### src/rtl/mem_requester.sv
// CPU-side initiator for memory_controller: queues core load/store requests,
// issues them one at a time and returns in-order responses over valid/ready.
module mem_requester #(
    parameter int BUS_WIDTH  = 8,
    parameter int FIFO_DEPTH = 4
) (
    input  logic                 clk,
    input  logic                 rst,
    input  logic                 req_valid,
    output logic                 req_ready,
    input  logic                 req_we,
    input  logic [BUS_WIDTH-1:0] req_addr,
    input  logic [BUS_WIDTH-1:0] req_wdata,
    output logic                 rsp_valid,
    input  logic                 rsp_ready,
    output logic                 rsp_is_write,
    output logic [BUS_WIDTH-1:0] rsp_rdata,
    output logic [2:0]           mc_write_read,
    output logic [BUS_WIDTH-1:0] mc_addr,
    output logic [BUS_WIDTH-1:0] mc_write_data,
    input  logic [BUS_WIDTH-1:0] mc_read_data,
    input  logic                 mc_busy,
    output logic                 proto_err
);

    localparam int AW = (FIFO_DEPTH > 1) ? $clog2(FIFO_DEPTH) : 1;

    localparam logic [1:0] S_IDLE    = 2'd0;
    localparam logic [1:0] S_ISSUE   = 2'd1;
    localparam logic [1:0] S_CAPTURE = 2'd2;

    logic [1:0]           r_state;
    logic [AW:0]          r_wr_ptr;
    logic [AW:0]          r_rd_ptr;
    logic                 r_fifo_we   [FIFO_DEPTH];
    logic [BUS_WIDTH-1:0] r_fifo_addr [FIFO_DEPTH];
    logic [BUS_WIDTH-1:0] r_fifo_data [FIFO_DEPTH];
    logic                 r_we;
    logic [BUS_WIDTH-1:0] r_mc_addr;
    logic [BUS_WIDTH-1:0] r_mc_wdata;
    logic                 r_rsp_valid;
    logic                 r_rsp_is_write;
    logic [BUS_WIDTH-1:0] r_rsp_rdata;
    logic                 r_proto_err;

    logic w_full;
    logic w_empty;
    logic w_push;
    logic w_pop;
    logic w_slot_free;
    logic w_start;

    // Extra pointer MSB distinguishes full from empty when the index bits match.
    assign w_empty     = (r_wr_ptr == r_rd_ptr);
    assign w_full      = (r_wr_ptr[AW] != r_rd_ptr[AW]) &&
                         (r_wr_ptr[AW-1:0] == r_rd_ptr[AW-1:0]);
    assign w_push      = req_valid && !w_full;
    assign w_pop       = (r_state == S_CAPTURE);
    assign w_slot_free = !r_rsp_valid || rsp_ready;
    assign w_start     = (r_state == S_IDLE) && !w_empty && w_slot_free && !mc_busy;

    always_ff @(posedge clk) begin
        if (w_push) begin
            r_fifo_we[r_wr_ptr[AW-1:0]]   <= req_we;
            r_fifo_addr[r_wr_ptr[AW-1:0]] <= req_addr;
            r_fifo_data[r_wr_ptr[AW-1:0]] <= req_wdata;
        end
    end

    always_ff @(posedge clk or posedge rst) begin
        if (rst) begin
            r_wr_ptr <= '0;
            r_rd_ptr <= '0;
        end else begin
            if (w_push) r_wr_ptr <= r_wr_ptr + 1'b1;
            if (w_pop)  r_rd_ptr <= r_rd_ptr + 1'b1;
        end
    end

    always_ff @(posedge clk or posedge rst) begin
        if (rst) begin
            r_state <= S_IDLE;
        end else begin
            case (r_state)
                S_IDLE:    if (w_start) r_state <= S_ISSUE;
                S_ISSUE:   r_state <= S_CAPTURE;
                S_CAPTURE: r_state <= S_IDLE;
                default:   r_state <= S_IDLE;
            endcase
        end
    end

    // Command fields are latched on issue and held through capture and beyond.
    always_ff @(posedge clk or posedge rst) begin
        if (rst) begin
            r_we       <= 1'b0;
            r_mc_addr  <= '0;
            r_mc_wdata <= '0;
        end else if (w_start) begin
            r_we       <= r_fifo_we[r_rd_ptr[AW-1:0]];
            r_mc_addr  <= r_fifo_addr[r_rd_ptr[AW-1:0]];
            r_mc_wdata <= r_fifo_we[r_rd_ptr[AW-1:0]] ? r_fifo_data[r_rd_ptr[AW-1:0]] : '0;
        end
    end

    // A response loading in the same cycle as a handshake keeps rsp_valid high.
    always_ff @(posedge clk or posedge rst) begin
        if (rst) begin
            r_rsp_valid    <= 1'b0;
            r_rsp_is_write <= 1'b0;
            r_rsp_rdata    <= '0;
        end else if (w_pop) begin
            r_rsp_valid    <= 1'b1;
            r_rsp_is_write <= r_we;
            r_rsp_rdata    <= r_we ? '0 : mc_read_data;
        end else if (rsp_ready) begin
            r_rsp_valid    <= 1'b0;
        end
    end

    always_ff @(posedge clk or posedge rst) begin
        if (rst)                   r_proto_err <= 1'b0;
        else if (w_pop && !mc_busy) r_proto_err <= 1'b1;
    end

    assign req_ready     = !w_full;
    assign rsp_valid     = r_rsp_valid;
    assign rsp_is_write  = r_rsp_is_write;
    assign rsp_rdata     = r_rsp_rdata;
    assign mc_write_read = (r_state == S_ISSUE) ? (r_we ? 3'b010 : 3'b001) : 3'b000;
    assign mc_addr       = r_mc_addr;
    assign mc_write_data = r_mc_wdata;
    assign proto_err     = r_proto_err;

endmodule
### config.mk
export PLATFORM = asap7
export DESIGN_NAME = mem_requester
export DESIGN_NICKNAME = d
export VERILOG_FILES = /design/src/rtl/mem_requester.sv
export SDC_FILE = /design/constraint.sdc
export NUM_CORES = 1
export LEC_CHECK = 0
export BUFFER_PORTS_ARGS = -buffer_cell BUFx2_ASAP7_75t_R
export CORE_UTILIZATION = 50
export CORNER = BC
export CTS_CLUSTER_DIAMETER = 10
export DETAILED_ROUTE_END_ITERATION = 12
export HOLD_SLACK_MARGIN = 5.0
export PLACE_DENSITY = 0.78
export SLEW_MARGIN = 20
export SYNTH_ARGS = -nofsm -noshare
export SYNTH_HDL_FRONTEND = slang
export SYNTH_SLANG_ARGS = --single-unit
### constraint.sdc
# times in ps, capacitances in fF
create_clock -name clk -period 580 [get_ports clk]
set_input_delay 29 -clock clk [delete_from_list [all_inputs] [get_ports clk]]
set_output_delay 29 -clock clk [all_outputs]
set_load 0.5 [all_outputs]
==> metrics.md <==
| Metric | Value |
|---|---|
| Status | finished clean |
| Post-Syn Area per Cell | 0.133 µm² |
| CTS H-tree lvls | 3 |
| Global route total overflow | 0 |
| Slew @ Worst Pin | 230 ps |
| Sw Ratio | 35.9% |
| Routed wl M3 | 644 µm |
| Gpl congestion | 0.559 |
| Dpl hpwl | 889 µm |
| Share of the synthesized area in the top cell type | 27.5% |
| Clk pwr share | 11.5% |
| Total routing usage reported by global routing | 8.44% |
| Slowest CP cell | DFFASRHQNx1 |
| Critical path type | reg2reg |
| Synth warn | 1 |
| Fin crit period | 365 ps |
| # Post-CTS Setup Buffers | 0 |
| Worst setup path endpoint | r_wr_ptr[2] |
| Setup Slack @ Placement | 229 ps |
| Reg2Reg Depth | 4 |
| Final worst path period share | 62.8% |
| R2r setup slk | 215 ps |
| Worst EP arrival | 400 ps |
| WL M4 | 132 µm |
| Non-filler cells, final | 734 |
| Max_cap viols | 0 |
| Cell Pwr Density | 17800 nW/µm² |
| FF+latch count, synth | 104 |
| Antenna fix cells | 0 |
| Die H | 14.0 µm |
| FP Rows | 44 |
| CTS clk-pin slew, worst paths | 21 ps |
| Ports | 61 |
| Post-Syn Area | 72.2 µm² |
| Critical path required time | 616 ps |
| Drt pass-1 iters | 3 |
| Ys flop type | DFFHQNx1 |
| Crit. End Element | flop |
| WHS | 7.05 ps |
| Area leader, netlist | DFFHQNx1 |
| Hold path depth | 3 |
| Worst VDD drop | 3.26 mV |
| Clock Path Buffers | 2 |
| Highest Clock Rate | 2740 MHz |
| Die area | 196 µm² |
| Antenna Nets Post-Route | 0 |
| Initial core utilization | 50.7% |
| Sw Pwr | 0.000520 W |
| Slew HR | 28.2% |
| Max stage delay on crit path | 93 ps |
| Die width | 14.0 µm |
| I/O Buffers | 59 |
| Worst Hold Class | in2reg |
| Setup Total Neg Slack | 0 ps |
| Count leader, synth | INVx1 |
| Most common cell on crit path | XOR2x2 |
| Endpoints failing setup | 0 |
| M2 WL | 527 µm |
| Share of layout cells above drive strength 1 | 37.5% |
| Core Region | 142 µm² |
| Combinational power share | 50.0% |
| Launch point of the worst path | r_rd_ptr[0] |
| Root Buffer | BUFx4 |
| # nets final | 671 |
| Post-CTS resize count | 0 |
| Startpoint type of the worst setup path | flop |
| First-pass GRT wire length | 2130 µm |
| Clock sinks | 104 |
| DR WL/cell | 1.83 µm |
| Worst Skew | 3.03 ps |
| RSZ-0062 raised after global routing | no |
| Sequential Power Share | 38.5% |
| FF-to-FF Start | r_rd_ptr[0] |
| Clock Latency Late Sink | 48 ps |
| TritonCTS Buffers | 9 |
| CTS Hold Bufs | 27 |
| Area contributors post-synth | DFFHQNx1 27%, DFFASRHQNx1 19%, AO21x2 9.6% |
| Vias in the first global route | 4513 |
| Largest net degree at the start of global routing | 75 |
| Crit path cell chain | XOR2x2, OA31x2, NAND2x2, XOR2x2 |
| Top cells by count, synth | 102 x INVx1, 79 x AND3x1, 68 x AO21x2, 68 x DFFHQNx1, 36 x DFFASRHQNx1 |
| Area grow syn2layout | 12.6% |
| DR DRC count | 0 |
| Cell internal pwr | 0.000929 W |
| Vias per cell | 6.64 |
| Reg2reg end | r_wr_ptr[2] |
| Initial DRC Count | 98 |
| Leakage | 43.8 nW |
| Syn Inst Count | 543 |
| Dpl cells | 691 |
| Crit Path Max Fanout | 74 |
| Post-Route WL | 1340 µm |
| Async SR Flop Fraction | 34.6% |
| Via count | 4874 |
| Final worst setup slack | 215 ps |
| Endpoints failing hold | 0 |
| Final slew viol count | 0 |
| Cell variety after synth | 28 |
| CTS tree | done |
| Register area share after synthesis | 46.4% |
-- cells in the final DEF, fill, tap and decap left out, types with 18 or more instances in the layout --
cell type / instances
BUFx2: 87
AO21x2: 68
INVx1: 104
NAND2x1: 26
AND3x1: 79
TIEHIx1: 36
DFFASRHQNx1: 36
OA21x2: 18
OA211x2: 25
DFFHQNx1: 68
AO21x1: 28
-- logic make-up (layout without fill, tap and decap cells) --
group | count (synthesis) | count (layout) | synth area share (%)
AOI/OAI and AO/OA | 150 | 150 | 22.8
xor gates and xnor gates | 9 | 9 | 2.02
buffers and inverters | 138 | 206 | 10.9
DFF | 104 | 104 | 46.4
other | 2 | 37 | 0.121
and+or+nand+nor | 140 | 140 | 17.8
-- flip-flops by register name (all words and copies together) (netlist names) --
| name | cells |
|---|---|
| r_wr_ptr | 3 |
| rsp_rdata | 8 |
| r_fifo_addr | 32 |
| rsp_is_write | 1 |
| proto_err | 1 |
| rsp_valid | 1 |
| r_we | 1 |
| r_fifo_data | 32 |
| mc_write_data | 8 |
| r_rd_ptr | 3 |
| r_fifo_we | 4 |
| r_state | 2 |
| mc_addr | 8 |
-- how the worst min path moves through the flow --
stage / startpoint / to / slack, ps
detailed placement: proto_err / proto_err / 38
floorplan: mc_busy / proto_err / 24
finish: req_addr[2] / r_fifo_addr[3][2] / 7
CTS: req_addr[2] / r_fifo_addr[3][2] / 5
global route: req_addr[2] / r_fifo_addr[0][2] / 5
global placement: proto_err / proto_err / 37
-- critical path, delay by kind of cell, from the launching register on --
kind | cells | cell delay [ps]
XOR/XNOR | 2 | 87
AO/OA/AOI/OAI | 1 | 77
AND/OR/NAND/NOR | 1 | 71
flip-flops | 1 | 93
-- layout make-up --
cell class | instances | area (µm²)
fill | 725 | 61.1
sequential | 104 | 33.5
inverter | 103 | 4.52
clock inverter | 3 | 0.160
tie | 37 | 1.62
clock buffer | 13 | 1.78
timing repair buffer | 87 | 6.42
tap | 88 | 2.57
multi-input combinational | 299 | 30.7
-- power groups by stage --
stage               combinational (W)  sequential [W]  clock, W
finish                       0.000724        0.000558  0.000167
global route                 0.000755        0.000565  0.000175
CTS                          0.000722        0.000559  0.000168
detailed placement           0.000715        0.000570         0
global placement             0.000703        0.000567         0
floorplan                    0.000672        0.000550         0
-- metrics by stage --
| stage | cell area, µm² | utilization, % | power, W |
|---|---|---|---|
| finish | 81.3 | 57.1 | 0.00145 |
| global route | 81.3 | 57.1 | 0.00150 |
| CTS | 81.3 | 57.1 | 0.00145 |
| detailed placement | 77.4 | 54.3 | 0.00128 |
| global placement | 77.4 | 54.3 | 0.00127 |
| floorplan | 73.7 | - | 0.00122 |
-- layer usage --
metal,part of all wire (%),vias to the layer above,global-route usage [%]
M6,0,0,0
M7,0,-,0
M3,48,257,16.9
M5,3.0,0,2.93
M4,9.8,36,1.77
M1,-,1933,-
M2,39,2648,19.6
Power figures use the tool's default switching activity.
